[src/rtl/ibuf_issue_unpack.sv]
// Unpacks 2-slot instruction buffer entries onto two in-order decode lanes.
// Hold registers carry the pending slots; state is the number of pending slots.
module ibuf_issue_unpack #(
  parameter int unsigned SLOT_W  = 181,
  parameter int unsigned ENTRY_W = 2 * SLOT_W
) (
  input  logic               i_clk,
  input  logic               i_rst_n,
  input  logic               i_flush,
  input  logic [ENTRY_W-1:0] i_fifo_data,
  input  logic               i_fifo_empty,
  output logic               o_fifo_r_en,
  output logic               o_lane0_valid,
  output logic [SLOT_W-2:0]  o_lane0_data,
  output logic               o_lane1_valid,
  output logic [SLOT_W-2:0]  o_lane1_data,
  input  logic [1:0]         i_dec_accept
);

  localparam int unsigned PayW = SLOT_W - 1;

  typedef enum logic [1:0] {
    StEmpty = 2'd0,
    StOne   = 2'd1,
    StTwo   = 2'd2
  } state_e;

  state_e            state_q, state_d;
  logic [PayW-1:0]   lane0_q, lane0_d;
  logic [PayW-1:0]   lane1_q, lane1_d;

  logic [1:0]        count;
  logic [1:0]        eff_acc;
  logic [1:0]        remain;
  logic              pop;

  logic [SLOT_W-1:0] slot0;
  logic [SLOT_W-1:0] slot1;
  logic              slot0_v;
  logic              slot1_v;

  assign slot0   = i_fifo_data[SLOT_W-1:0];
  assign slot1   = i_fifo_data[ENTRY_W-1:SLOT_W];
  assign slot0_v = slot0[SLOT_W-1];
  assign slot1_v = slot1[SLOT_W-1];

  assign count   = (state_q == StTwo) ? 2'd2 : (state_q == StOne) ? 2'd1 : 2'd0;
  // Decode may claim more than is pending; clamp so the count never underflows.
  assign eff_acc = (i_dec_accept > count) ? count : i_dec_accept;
  assign remain  = count - eff_acc;

  // Gated by reset so an asserted reset never consumes the FIFO head.
  assign pop         = i_rst_n && !i_fifo_empty && !i_flush && (remain == 2'd0);
  assign o_fifo_r_en = pop;

  always_comb begin
    state_d = state_q;
    lane0_d = lane0_q;
    lane1_d = lane1_q;
    if (i_flush) begin
      state_d = StEmpty;
      lane0_d = '0;
      lane1_d = '0;
    end else if (pop) begin
      if (slot0_v && slot1_v) begin
        state_d = StTwo;
        lane0_d = slot0[PayW-1:0];
        lane1_d = slot1[PayW-1:0];
      end else if (slot0_v) begin
        state_d = StOne;
        lane0_d = slot0[PayW-1:0];
        lane1_d = '0;
      end else if (slot1_v) begin
        state_d = StOne;
        lane0_d = slot1[PayW-1:0];
        lane1_d = '0;
      end else begin
        state_d = StEmpty;
        lane0_d = '0;
        lane1_d = '0;
      end
    end else if (remain == 2'd0) begin
      state_d = StEmpty;
      lane0_d = '0;
      lane1_d = '0;
    end else if (count == 2'd2 && eff_acc == 2'd1) begin
      state_d = StOne;
      lane0_d = lane1_q;
      lane1_d = '0;
    end
  end

  always_ff @(posedge i_clk or negedge i_rst_n) begin
    if (!i_rst_n) begin
      state_q <= StEmpty;
      lane0_q <= '0;
      lane1_q <= '0;
    end else begin
      state_q <= state_d;
      lane0_q <= lane0_d;
      lane1_q <= lane1_d;
    end
  end

  assign o_lane0_valid = (state_q == StOne) || (state_q == StTwo);
  assign o_lane1_valid = (state_q == StTwo);
  assign o_lane0_data  = o_lane0_valid ? lane0_q : '0;
  assign o_lane1_data  = o_lane1_valid ? lane1_q : '0;

endmodule

[config.mk]
export PLATFORM = ihp-sg13g2
export DESIGN_NAME = ibuf_issue_unpack
export DESIGN_NICKNAME = d
export VERILOG_FILES = /design/src/rtl/ibuf_issue_unpack.sv
export SDC_FILE = /design/constraint.sdc
export NUM_CORES = 1
export LEC_CHECK = 0
export BUFFER_PORTS_ARGS = -buffer_cell sg13g2_buf_4
export CAP_MARGIN = 20
export CORE_AREA = 25 25 376 379
export DETAILED_ROUTE_END_ITERATION = 8
export DIE_AREA = 0 0 401 404
export HOLD_SLACK_MARGIN = 0.06
export PLACE_DENSITY = 0.56
export REMOVE_ABC_BUFFERS = 1
export SLEW_MARGIN = 20
export SYNTH_ARGS = -nofsm -noshare
export SYNTH_HDL_FRONTEND = slang
export SYNTH_SLANG_ARGS = --single-unit
[constraint.sdc]
create_clock -name i_clk -period 1.2 [get_ports i_clk]
set_input_delay 0.12 -clock i_clk [delete_from_list [all_inputs] [get_ports i_clk]]
set_output_delay 0.12 -clock i_clk [all_outputs]
set_load 0.05 [all_outputs]
=== Word level (Yosys, flattened, before mapping) ===
Index checks and enable logic that the tools add are counted.

* Add/subtract/negate cells: 1
* Magnitude comparators: 1
* Equality and inequality tests: 4
* Muxes and demuxes: 24
* Reduce and logical (&&, ||, !) cells: 10

{| class="wikitable"
|+ Operators with widths
! kind !! number
|-
| 2-to-1 mux 180 bit || 14
|-
| 2-to-1 mux 2 bit || 7
|-
| logical AND 1 bit || 5
|-
| == test 2 x 1 -> 1 bit (second input constant) || 2
|-
| == test 2 bit (second input constant) || 2
|-
| nonzero test 4 bit || 1
|-
| 2-to-1 mux 1 bit || 3
|-
| greater-than comparator 2 bit || 1
|-
| zero test 1 bit || 2
|-
| zero test 2 bit || 1
|-
| subtractor 2 bit || 1
|-
| logical OR 1 bit || 1
|}

* Bits in registers: 362
* Input bits: 368
* Output and inout bits: 363
* Word-level logic and storage cells: 43

=== Logic depth before layout (Yosys ltp) ===
Gate-level depths: netlist of run 1.

* Word-level depth: 11
* Depth in mapped cells: 11
* Mapped depth without buffers: 5

=== Worst setup path before layout of run 1 ===
OpenSTA, ideal clock, no wires.

* Path kind: reg-to-reg
* Start: register state_q[1]
* End: register state_q[1]
* Setup time: 128 ps
* Arrival: 1141 ps
* Required time: 1072 ps
* Setup slack: -69 ps
* Stages on the path, launching flop included: 11
* Buffers on the path: 5
* Period minus slack after synthesis: 1269 ps
* Path through: dfrbpq_1 buf_8 nor2b_2 buf_4 a22oi_1 buf_2 buf_8 buf_4 and2_1 nand2_1 o21ai_1

* Word-level cells in the longest chain between the ends: 10
* Elaborated cells on any way between the ends: 16
* Classes of those cells: add/sub (1); order compare (1); eq/ne (4); mux (6); reduce/logical (4)

{| class="wikitable"
|+ RTL lines
! item !! RTL line !! text
|-
| from (decl) || 28 || <nowiki>state_e state_q, state_d;</nowiki>
|-
| from (signal assigned) || 95 || <nowiki>state_q <= StEmpty;</nowiki>
|-
| from (signal assigned) || 99 || <nowiki>state_q <= state_d;</nowiki>
|-
| == test 2 x 1 -> 1 bit || 47 || <nowiki>assign count = (state_q == StTwo) ? 2'd2 : (state_q == StOne) ? 2'd1 : 2'd0;</nowiki>
|-
| 2-to-1 mux 1 bit || 47 ||
|-
| 2-to-1 mux 2 bit * || 47 ||
|-
| greater-than comparator 2 bit || 49 || <nowiki>assign eff_acc = (i_dec_accept > count) ? count : i_dec_accept;</nowiki>
|-
| 2-to-1 mux 2 bit || 49 ||
|-
| subtractor 2 bit * || 50 || <nowiki>assign remain = count - eff_acc;</nowiki>
|-
| zero test 2 bit * || 53 || <nowiki>assign pop = i_rst_n && !i_fifo_empty && !i_flush && (remain == 2'd0);</nowiki>
|-
| logical AND 1 bit * || 53 ||
|-
| via o_fifo_r_en || 12 || <nowiki>output logic o_fifo_r_en,</nowiki>
|-
| 2-to-1 mux 2 bit || 64 || <nowiki>end else if (pop) begin</nowiki>
|-
| 2-to-1 mux 2 bit || 60 || <nowiki>if (i_flush) begin</nowiki>
|}

Mark *: on every way through the listed nets, which the timed path passes. The rest lies on a longest branch.
A chain may end at the register's enable or synchronous reset.

=== Worst setup path after layout of run 1 ===
* Start: register state_q[0]
* End: output o_lane0_data[94]

* Word-level cells in the longest chain between the ends: 3
* Elaborated cells on any way between the ends: 4
* Classes of those cells: eq/ne (2); mux (1); reduce/logical (1)

{| class="wikitable"
|+ RTL lines
! item !! RTL line !! text
|-
| == test 2 x 1 -> 1 bit or == test 2 bit (tied branches) || 105 || <nowiki>assign o_lane0_valid = (state_q == StOne) || (state_q == StTwo);</nowiki>
|-
| logical OR 1 bit * || 105 ||
|-
| 2-to-1 mux 180 bit * || 107 || <nowiki>assign o_lane0_data = o_lane0_valid ? lane0_q : '0;</nowiki>
|-
| to (decl) || 14 || <nowiki>output logic [SLOT_W-2:0] o_lane0_data,</nowiki>
|}

Every way passes the cells marked *; elsewhere a longest branch is shown, timed or not.

==> impl_results.md, run 1 <==
- Status: finished with violations
- Failing checks: setup timing
- Max cap viols: 0
- Via/cell ratio: 6.122
- CTS tree: done
- Final worst slack: -0.3208 ns
- Register area share after synthesis: 48.48%
- 1st-iter DRT viols: 1638
- Netlist cell types: 26
- Fmax: 0.6576 GHz
- Period utilisation layout: 126.7%
- Mean post-synth cell area: 16.21 sq um
- DR pass1 iterations: 5
- Ys Warns: 1
- Clock sinks: 362
- WHS: about 0.13 ns
- Pwr/cell area: 455.9 mW/mm^2
- Flops & latches, synth: about 360
- Clock transition at path regs: 0.03 ns
- Mapped Area: 0.03659 sq mm
- Die W: 401 um
- Slowest stage delay, CP: 0.20 ns
- Top delay family on crit path: buffers and inverters
- GRT overflow: 0
- Clock Latency Late Sink: 0.29 ns
- RSZ-0062 raised after global routing: yes
- Routed WL: 141000 um
- Leak: about 4.4 uW
- Clock Tree Root: buf_16
- Placed inst area: slightly above 0.05 sq mm
- DRC Markers: 0
- Die ar.: 0.1620 sq mm
- Vias: 23176
- Fin crit period: between 1.5 and 2 ns
- Max-fanout violation count: 0
- Core ar.: 0.1232 sq mm
- Max-Slew Margin vs Limit: 89.76%
- H-tree lvl count: 3
- IO Pins: 731
- Worst Path Arrival: 1.40 ns
- Type of the tightest min-delay check: input port to flip-flop
- Critical path peak fanout: 8
- Row count: 93
- Worst endpoint required time: 1.08 ns
- CP max stage cell: dfrbpq_2
- Worst path cell trace: xor2_1 > buf_4 > buf_16 > buf_2 > buf_16 > buf_8 > and2_1 > buf_8
- Final core utilization: between 50% and 60%
- Synth Instances: 2257
- Largest net degree at the start of global routing: 9
- IO buf count: 730
- Chip height: 404 um
- Worst-case vdd ir drop: 21.40 mV
- Initial Utilization: 29.70%
- Buf/Inv on CP: 6
- Diode count: 0
- Nets: 4153
- Final Cell Area: 0.06822 sq mm
- First-pass GRT wire length: 195900 um
- Setup crit end kind: output pin
- Final GP Congestion: ~0.64
- Share of cells above drive strength 1: 36.16%
- Area Overhead vs Synth: 86.46%
- # fillers: a little over 6000
- Routed length per instance: 37.24 um
- Initial antenna violation count: 0
- Antenna viol nets, final: 0
- CP startpoint kind: flip-flop
- Final Max Tran Viols: 0
- Hpwl dp: 107600 um
- Yosys top cell area share: 48.48%
- Setup TNS Final: -112.49 ns
- Worst Skew: 0.006887 ns
- CTS Buf Count: 55
- Tightest Pin Transition: approximately 0.26 ns
- Vias in the first global route: 23815
- Worst setup path class: flip-flop to output pin
- Tapcells: 0
- CTS Buffer Depth: 3
- Setup violations, final: 724
- Endpoints failing hold: 0
- Synth area leaders: dfrbpq_1, and2_1, nand2_1
- Leading area contributor after synthesis: dfrbpq_1
- Total track usage: 10.51%
==> state kept, by name, summed over array words and instances, names as in the netlist <==
register	flops
lane0_q	180
state_q	2
lane1_q	180
==> what timing repair did <==
action | in CTS | in global routing
cloned | 0 | 0
gates resized for setup | 339 | 568
setup buffers | 18 | 55
setup endpoints to repair | 718 | 724
hold endpoints to repair | 361 | 0
pin swaps | 27 | 261
hold buffers | 362 | 0
==> area by class of cell <==
cell class              count  area (sq um)  area share, %
clock buffers              58          2631          3.857
inverters                   4         21.77        0.03192
multi-input cells        1644         16180          23.72
repair buffers           1718         31650          46.39
flip-flops and latches    362         17740          26.00
==> kinds of logic (layout without fill, tap and decap cells) <==
| group | Yosys count | count (layout) | synth area share, % |
|---|---|---|---|
| simple gates | 1098 | 1098 | 28.17 |
| buf+inv | 251 | 1780 | 8.894 |
| xor+xnor | 2 | 2 | 0.07936 |
| flops | 362 | 362 | 48.48 |
| compound gates | 544 | 544 | 14.38 |
==> cells in the mapped netlist (all sizes together) <==
cell type / number
nor3: 1
nor2: 3
o21ai: 181
a21oi: 181
dfrbpq: 362
a22oi: 182
xor2: 2
and4: 180
nor2b: 2
buf: 247
nand3: 181
nand2b: 2
or2: 1
nand3b: 1
and3: 1
nand2: 365
inv: 4
and2: 361
==> cells in the final DEF (no fill, tap or decap), types with 180 or more instances in the layout <==
| cell | n |
|---|---|
| buf_4 | 454 |
| buf_1 | 227 |
| a22oi_1 | 182 |
| and4_1 | 180 |
| nand2_1 | 363 |
| dlygate4sd3_1 | 362 |
| o21ai_1 | 181 |
| buf_16 | 193 |
| and2_1 | 261 |
| buf_8 | 446 |
| dfrbpq_1 | 360 |
| nand3_1 | 181 |
==> final timing paths <==
| path | slack (ns) | to | from | depth (start not counted) |
|---|---|---|---|---|
| max | -0.32 | o_lane0_data[94] | state_q[0]$_DFFE_PN0P_ | 8 |
| max in group asynchronous | 0.28 | lane1_q[137]$_DFFE_PN0P_ | i_rst_n | 6 |
| max reg2reg | -0.27 | lane0_q[124]$_DFFE_PN0P_ | state_q[1]$_DFFE_PN0P_ | 11 |
| min reg2reg | 0.30 | lane1_q[92]$_DFFE_PN0P_ | lane1_q[92]$_DFFE_PN0P_ | 2 |
| min | 0.13 | lane0_q[128]$_DFFE_PN0P_ | i_fifo_data[128] | 4 |
| min in group asynchronous | 0.25 | lane1_q[147]$_DFFE_PN0P_ | i_rst_n | 3 |
==> metrics by stage <==
| step | total power (uW) | std cells | setup slack [ns] |
|---|---|---|---|
| after global placement | 18930 | 3291 | -0.1657 |
| final | 31100 | 3786 | -0.3208 |
| after floorplan | 17200 | 2010 | -6.901 |
| after detailed placement | 18950 | 3297 | -0.2745 |
| after CTS | 30680 | 3735 | -0.3272 |
| after global routing | 31840 | 3786 | -0.4628 |
==> worst min-delay path, cell delays in order <==
cell and delay [ns]:
buf_4 0.07, a22oi_1 0.06, o21ai_1 0.06, buf_2 0.08
==> routing by layer <==
metal	part of all wire, %	GRT usage (%)	wire [um]
Metal2	54	26.12	75610
Metal3	43	16.63	60800
Metal4	3.3	0.1354	4586
Metal5	0.0021	0	3
==> power by group <==
group | switching, uW | total, uW | internal [uW]
logic | 1350 | 3590 | 2240
clock network | 3790 | 10800 | 7030
registers | 96.7 | 16700 | 16600
No activity file was read; power rests on OpenSTA's default activity.
==> run 2: changes to the inputs <==
==> constraint.sdc (replaced) <==
create_clock -name i_clk -period 1.2 [get_ports i_clk]
set_input_delay 0.24 -clock i_clk [delete_from_list [all_inputs] [get_ports i_clk]]
set_output_delay 0.24 -clock i_clk [all_outputs]
set_load 0.05 [all_outputs]
==> impl_results.md, run 2 (synthesized netlist as in run 1, its figures left out) <==
- Commonest non-fill, non-tap cell in the layout: buf_8 (was buf_4)
- IO buf count: 730 (unchanged)
- Failing checks: setup timing (unchanged)
- Fin crit period: 1.553 ns (was 1.521 ns)
- Worst path cell trace: xor2_1 > buf_8 > buf_16 > buf_4 > buf_2 > and2_1 > buf_8 (was xor2_1 > buf_4 > buf_16 > buf_2 > buf_16 > buf_8 > and2_1 > buf_8)
- H-tree lvl count: 3 (unchanged)
- DRC Markers: 0 (unchanged)
- Area Overhead vs Synth: 72.44% (was 86.46%)
- Sw Share: 16.49% (was 16.85%)
- Via/cell ratio: 6.150 (was 6.122)
- Buf/Inv on CP: 5 (was 6)
- Clock network fraction of total power: 35.7% (was 34.8%)
- Slowest stage delay, CP: 0.20 ns (about the same)
- Core ar.: 0.1232 sq mm (unchanged)
- GRT overflow: 0 (unchanged)
- Vias: 21303 (was 23176)
- Worst endpoint required time: 0.96 ns (was 1.08 ns)
- 1st-iter DRT viols: 1239 (was 1638)
- Logic pwr share: 9.0% (was 11.6%)
- CTS Buffer Depth: 3 (unchanged)
- Most used cell, CP: buf_8
- CTS tree: done (unchanged)
- Die ar.: 0.1620 sq mm (unchanged)
- Setup crit end kind: output pin (unchanged)
- Max cap viols: 0 (unchanged)
- Type of the tightest min-delay check: input port to flip-flop (unchanged)
- Commonest non-fill, non-tap cells in the layout: buf_8, buf_4, dfrbpq_1, nand2_1, and2_1 (was buf_4, buf_8, nand2_1, dlygate4sd3_1, dfrbpq_1)
- Largest net degree at the start of global routing: 9 (unchanged)
- Initial antenna violation count: 0 (unchanged)
- Routed length per instance: 38.12 um (was 37.24 um)
- Clock Latency Late Sink: 0.28 ns (was 0.29 ns)
- RSZ-0062 raised after global routing: yes (unchanged)
- Final core utilization: 51.22% (was 55.38%)
- Endpoints failing hold: 0 (unchanged)
- Antenna viol nets, final: 0 (unchanged)
- Share of cells above drive strength 1: 39.00% (was 36.16%)
- Pwr/cell area: 478.4 mW/mm^2 (was 455.9 mW/mm^2)
- Sequential cell fraction of total power: 55.3% (was 53.6%)
- CP startpoint kind: flip-flop (unchanged)
- # fillers: 6709 (was 6206)
- Critical path peak fanout: 6 (was 8)
- Top delay family on crit path: buffers and inverters (unchanged)
- Diode count: 0 (unchanged)
- Clock transition at path regs: 0.03 ns (about the same)
- Regs by FF count: lane0_q: 180 flops, lane1_q: 180 flops, state_q: 2 flops (unchanged)
- Period utilisation layout: 129.5% (was 126.7%)
- Hpwl dp: 108700 um (was 107600 um)
- NetSw: 4978 uW (was 5241 uW)
- Row count: 93 (unchanged)
- Clock Tree Root: buf_16 (unchanged)
- CTS Buf Count: 55 (unchanged)
- Tightest Pin Transition: 0.2658 ns (was 0.2567 ns)
- Initial Utilization: 29.70% (unchanged)
- Worst Path Arrival: 1.31 ns (was 1.40 ns)
- Leak: 4.588 uW (was 4.395 uW)
- Max-fanout violation count: 0 (unchanged)
- Worst Skew: 0.005451 ns (was 0.006887 ns)
- Final worst slack: -0.3534 ns (was -0.3208 ns)
- IO Pins: 731 (unchanged)
- Max-Slew Margin vs Limit: 89.40% (was 89.76%)
- Chip height: 404 um (unchanged)
- Fmax: 0.6437 GHz (was 0.6576 GHz)
- Final Max Tran Viols: 0 (unchanged)
- Die W: 401 um (unchanged)
- Final GP Congestion: 0.6372 (was 0.6383)
- CP max stage cell: dfrbpq_2 (unchanged)
- Worst-case vdd ir drop: 19.71 mV (was 21.40 mV)
- Clock sinks: 362 (unchanged)
- First-pass GRT wire length: 185100 um (was 195900 um)
- Status: finished with violations (unchanged)
- Placement Setup Slack: -0.4778 ns (was -0.2745 ns)
- Worst setup path class: flip-flop to output pin (unchanged)
- Cell-internal power: 25200 uW (was 25850 uW)
- Routed WL: 132100 um (was 141000 um)
- Total track usage: 10.06% (was 10.51%)
- Setup violations, final: 724 (unchanged)
- Nets: 3831 (was 4153)
- Tapcells: 0 (unchanged)
- Vias in the first global route: 22170 (was 23815)
- DR pass1 iterations: 5 (unchanged)
-- run 2: cell types whose count changed in the layout (fill, tap and decap cells not counted), moves of 6 or more --
| cell | before | now |
|---|---|---|
| a21oi_1 | 109 | 178 |
| nand2_2 | 2 | 14 |
| a21oi_2 | 72 | 3 |
| nand2_1 | 363 | 351 |
| buf_1 | 227 | 221 |
| buf_2 | 94 | 109 |
| buf_4 | 454 | 411 |
| dlygate4sd3_1 | 362 | 7 |
| buf_8 | 446 | 515 |
-- run 2: tightest hold or removal path, cell delays in order --
cell     delay (ns)
buf_4          0.06
nand3_1        0.04
nand2_1        0.04
-- run 2: path summary, 6_finish.rpt --
kind,end,slack [ns],depth (start not counted),startpoint
hold reg to reg,lane1_q[17]$_DFFE_PN0P_,0.30,2,lane1_q[17]$_DFFE_PN0P_
hold / removal,lane1_q[18]$_DFFE_PN0P_,0.12,3,i_fifo_data[199]
min in group asynchronous,lane1_q[13]$_DFFE_PN0P_,0.47,4,i_rst_n
max in group asynchronous,lane0_q[24]$_DFFE_PN0P_,0.15,6,i_rst_n
setup / recovery,o_lane0_data[102],-0.35,7,state_q[1]$_DFFE_PN0P_
setup reg to reg,lane1_q[90]$_DFFE_PN0P_,-0.33,13,state_q[0]$_DFFE_PN0P_
-- run 2: what timing repair did --
item,CTS,global route
pin swaps,24,159
hold buffers,7,0
endpoints found under the hold margin,7,0
setup buffers,22,53
endpoints found under the setup margin,724,724
resized for setup,368,440
-- run 2: per-layer routing --
layer	share of wire, %	up-vias	wire (um)	global-route usage [%]
Metal5	0.015	-	20	0
Metal4	2.7	4	3571	0.2530
Metal3	45	448	59830	16.58
Metal2	52	10165	68640	24.07
Metal1	-	10686	-	-
-- run 2: per-stage QoR --
| step | power (uW) | TNS [ns] | hold WS (ns) | cell area, sq um | std cells |
|---|---|---|---|---|---|
| floorplan | 17200 | -3241.12 | 0.2756 | 33350 | 2010 |
| detailed placement | 19130 | -134.58 | 0.2915 | 52150 | 3332 |
| global route | 30910 | -274.04 | 0.06172 | 63090 | 3464 |
| global placement | 19100 | -112.56 | 0.2894 | 52060 | 3319 |
| finish | 30180 | -179.17 | 0.1246 | 63090 | 3464 |
| CTS | 29990 | -206.60 | 0.06066 | 58230 | 3419 |
-- run 2: area by class of cell --
cell class	instances	area (sq um)	area share, %
timing repair buffer	1396	26850	42.56
sequential	362	17740	28.12
multi-input combinational	1644	15850	25.12
clock buffer	58	2631	4.170
inverter	4	21.77	0.03451
-- run 2: power groups by stage --
stage          Sequential, uW  Combinational (uW)  Clock, uW
2_1_floorplan           16800                 421          0
6_report                16700                2720      10800
3_5_place_dp            16800                2320          0
5_1_grt                 16700                2890      11300
3_3_place_gp            16800                2290          0
4_1_cts                 16700                2430      10900
==> run 3: changes to the inputs <==
--- a/config.mk
+++ b/config.mk
@@ -5,13 +5,14 @@
 export SDC_FILE = /design/constraint.sdc
 export NUM_CORES = 1
 export LEC_CHECK = 0
+export ABC_AREA = 1
 export BUFFER_PORTS_ARGS = -buffer_cell sg13g2_buf_4
 export CAP_MARGIN = 20
-export CORE_AREA = 25 25 376 379
+export CORE_AREA = 25 25 408 411
 export DETAILED_ROUTE_END_ITERATION = 8
-export DIE_AREA = 0 0 401 404
+export DIE_AREA = 0 0 433 436
 export HOLD_SLACK_MARGIN = 0.06
-export PLACE_DENSITY = 0.56
+export PLACE_DENSITY = 0.55
 export REMOVE_ABC_BUFFERS = 1
 export SLEW_MARGIN = 20
 export SYNTH_ARGS = -nofsm -noshare
==> impl_results.md, run 3 <==
- Status: finished with violations (unchanged)
- Sw Share: 17.81% (was 16.49%)
- Commonest non-fill, non-tap cell in the layout: nand2_1 (was buf_8)
- Final worst slack: -0.3563 ns (was -0.3534 ns)
- Synth Instances: 3150 (was 2257)
- RSZ-0062 raised after global routing: yes (unchanged)
- Flops & latches, synth: 362 (unchanged)
- Regs by FF count: lane0_q: 180 flops, lane1_q: 180 flops, state_q: 2 flops (unchanged)
- Clock Latency Late Sink: 0.29 ns (was 0.28 ns)
- Setup crit end kind: flip-flop (was output pin)
- Critical path peak fanout: 2 (was 6)
- IO buf count: 730 (unchanged)
- CP max stage cell: dfrbpq_2 (unchanged)
- Synth area leaders: dfrbpq_1, nand2_1, nand2_2 (was dfrbpq_1, and2_1, nand2_1)
- Period utilisation layout: 129.7% (was 129.5%)
- Routed WL: 152200 um (was 132100 um)
- DR pass1 iterations: 5 (unchanged)
- Routed length per instance: 33.76 um (was 38.12 um)
- Chip height: 436 um (was 404 um)
- Type of the tightest min-delay check: input port to flip-flop (unchanged)
- Most used cell, CP: buf_1 (was buf_8)
- Die W: 433 um (was 401 um)
- H-tree lvl count: 3 (unchanged)
- Worst Skew: 0.009908 ns (was 0.005451 ns)
- 1st-iter DRT viols: 1265 (was 1239)
- Tightest Pin Transition: 0.2728 ns (was 0.2658 ns)
- Via/cell ratio: 5.389 (was 6.150)
- Fmax: 0.6425 GHz (was 0.6437 GHz)
- Netlist cell types: 20 (was 26)
- Antenna viol nets, final: 0 (unchanged)
- Hold Path Depth: 3 (unchanged)
- CTS Buffer Depth: 3 (unchanged)
- Vias in the first global route: 26128 (was 22170)
- Failing checks: setup timing (unchanged)
- Clock transition at path regs: 0.03 ns (about the same)
- Placed inst area: 0.05758 sq mm (was 0.05215 sq mm)
- GRT overflow: 0 (unchanged)
- Total track usage: 10.04% (was 10.06%)
- CTS Buf Count: 55 (unchanged)
- Worst Setup SP: state_q[1]$_DFFE_PN0P_ (unchanged)
- Hpwl dp: 123300 um (was 108700 um)
- IO Pins: 731 (unchanged)
- Max-fanout violation count: 0 (unchanged)
- Slowest stage delay, CP: 0.19 ns (was 0.20 ns)
- Core ar.: 0.1461 sq mm (was 0.1232 sq mm)
- Leading area contributor after synthesis: dfrbpq_1 (unchanged)
- Leak: 5.451 uW (was 4.588 uW)
- CP startpoint kind: flip-flop (unchanged)
- Nets: 4877 (was 3831)
- Yosys top cell area share: 40.70% (was 48.48%)
- Worst hold endpoint: lane1_q[172]$_DFFE_PN0P_ (was lane1_q[18]$_DFFE_PN0P_)
- Worst path cell trace: buf_2 > buf_2 > buf_1 > buf_1 > buf_1 > buf_1 > buf_1 > buf_1 > buf_1 > buf_1 > buf_1 > buf_1 > buf_1 > buf_1 > buf_1 > buf_1 > buf_1 > a21o_1 (was xor2_1 > buf_8 > buf_16 > buf_4 > buf_2 > and2_1 > buf_8)
- Worst reg2reg setup slack: -0.36 ns (was -0.33 ns)
- Area Overhead vs Synth: 67.23% (was 72.44%)
- Logic pwr share: 12.1% (was 9.0%)
- Final Cell Area: 0.07286 sq mm (was 0.06309 sq mm)
- Placement Setup Slack: -0.6244 ns (was -0.4778 ns)
- Worst setup path class: flip-flop to flip-flop (was flip-flop to output pin)
- Largest net degree at the start of global routing: 9 (unchanged)
- Sequential cell fraction of total power: 53.0% (was 55.3%)
- Reg-to-Reg End: state_q[1]$_DFFE_PN0P_ (was lane1_q[90]$_DFFE_PN0P_)
- Max cap viols: 0 (unchanged)
- Share of cells above drive strength 1: 48.14% (was 39.00%)
- Max-Slew Margin vs Limit: 89.12% (was 89.40%)
- Worst-case reg-to-reg path depth: 18 (was 13)
- Top delay family on crit path: buffers and inverters (unchanged)
- Cell-internal power: 25750 uW (was 25200 uW)
- Fin crit period: 1.556 ns (was 1.553 ns)
- Clock network fraction of total power: 34.9% (was 35.7%)
- Diode count: 0 (unchanged)
- Clock Tree Root: buf_16 (unchanged)
- Worst endpoint required time: 1.38 ns (was 0.96 ns)
- Final GP Congestion: 0.6235 (was 0.6372)
- Final Max Tran Viols: 0 (unchanged)
- Top_reg_cell synth: dfrbpq_1 (unchanged)
- Mean post-synth cell area: 13.83 sq um (was 16.21 sq um)
- Die ar.: 0.1888 sq mm (was 0.1620 sq mm)
- Worst-case vdd ir drop: 9.096 mV (was 19.71 mV)
- Hold path start: i_fifo_data[353] (was i_fifo_data[199])
- Commonest non-fill, non-tap cells in the layout: nand2_1, buf_8, buf_4, dfrbpq_1, nand2_2 (was buf_8, buf_4, dfrbpq_1, nand2_1, and2_1)
- Row count: 101 (was 93)
- Most frequent cell after synthesis: nand2_1 (unchanged)
- Initial Utilization: 29.83% (was 29.70%)
- Initial antenna violation count: 0 (unchanged)
- Pwr/cell area: 430.1 mW/mm^2 (was 478.4 mW/mm^2)
- Vias: 24303 (was 21303)
- First-pass GRT wire length: 213600 um (was 185100 um)
- Register area share after synthesis: 40.70% (was 48.48%)
- Mapped Area: 0.04357 sq mm (was 0.03659 sq mm)
- Endpoints failing hold: 0 (unchanged)
- # fillers: 8158 (was 6709)
- Reg-to-Reg Start: state_q[1]$_DFFE_PN0P_ (was state_q[0]$_DFFE_PN0P_)
- Ys Warns: 1 (unchanged)
- DRC Markers: 0 (unchanged)
- Synth cell count leaders: nand2_1, dfrbpq_1, nand2_2, inv_1, nor2_1 (was nand2_1, dfrbpq_1, and2_1, a22oi_1)
- Worst Path Arrival: 1.73 ns (was 1.31 ns)
- NetSw: 5581 uW (was 4978 uW)
- CTS tree: done (unchanged)
- Clock sinks: 362 (unchanged)
- Tapcells: 0 (unchanged)
- Setup violations, final: 775 (was 724)
- Buf/Inv on CP: 17 (was 5)
-- run 3: changes by cell type after synthesis, moves of 75 or more --
cell and delta:
a21oi_1 -181, nand2_2 +299, inv_1 +184, nor2b_1 +182, nor3_1 +106, and4_1 -180, a22oi_1 -182, nor2b_2 +178
nand2_1 +597, nor3_2 +75, nor2_1 +184, and2_1 -361
-- run 3: what timing repair did --
action                                 CTS  global route
setup buffers                           58            46
setup endpoints to repair              782           834
endpoints found under the hold margin  135            19
pin swaps                               30            84
resized for setup                      943           216
hold buffers                           135            19
-- run 3: cell type report --
type                    count  area (sq um)  area share [%]
repair buffers           1544         28870           39.62
multi-input cells        2358         22580           30.98
flip-flops and latches    362         17740           24.34
clock buffers              58          2631           3.611
inverters                 188          1049           1.439
-- run 3: cells by family (layout without fill, tap and decap cells) --
group                  count (synthesis)  in the layout  synth area share [%]
XOR/XNOR                               1              1               0.03331
flip-flops                           362            362                 40.70
AND/OR/NAND/NOR                     2174           2174                 44.57
buffers and inverters                430           1790                 10.88
AO/OA/AOI/OAI                        183            183                 3.819
-- run 3: power by group through the flow --
| stage | Combinational (uW) | Clock, uW | Sequential, uW |
|---|---|---|---|
| floorplan | 876 | 0 | 16700 |
| global placement | 2650 | 0 | 16700 |
| detailed placement | 2650 | 0 | 16700 |
| CTS | 3500 | 11100 | 16600 |
| global route | 4020 | 11500 | 16600 |
| finish | 3780 | 10900 | 16600 |
-- run 3: worst register-to-register path, stage delays in order (launching register included) --
cell and delay [ns]:
dfrbpq_2 0.19, buf_2 0.08, buf_2 0.07, buf_1 0.07
buf_1 0.07, buf_1 0.07, buf_1 0.07, buf_1 0.07
buf_1 0.06, buf_1 0.06, buf_1 0.07, buf_1 0.08
buf_1 0.07, buf_1 0.06, buf_1 0.06, buf_1 0.06
buf_1 0.06, buf_1 0.07, a21o_1 0.09
-- run 3: stage by stage --
step                power, uW  hold slack [ns]  utilization, %  TNS (ns)  instances
floorplan               17600           0.2691               -  -6813.00       2908
global placement        19390           0.2778           39.41   -253.39       4208
detailed placement      19390           0.2806           39.43   -270.22       4212
CTS                     31170          0.06006           48.22   -202.58       4462
global route            32150          0.06023           49.89   -289.50       4510
finish                  31340           0.1295           49.89   -176.36       4510
-- run 3: per-layer routing --
layer / GRT usage (%) / wire length [um]
Metal2: 24.13 / 81390
Metal3: 16.60 / 67720
Metal4: 0.1387 / 3133
Metal5: 0 / 4
-- run 3: worst max-delay path by stage --
stage | end | depth (start not counted)
finish | state_q[1]$_DFFE_PN0P_ | 18
global route | o_lane1_data[144] | 9
CTS | o_lane1_data[175] | 9
detailed placement | lane1_q[133]$_DFFE_PN0P_ | 11
global placement | lane0_q[66]$_DFFE_PN0P_ | 11
floorplan | lane0_q[125]$_DFFE_PN0P_ | 7
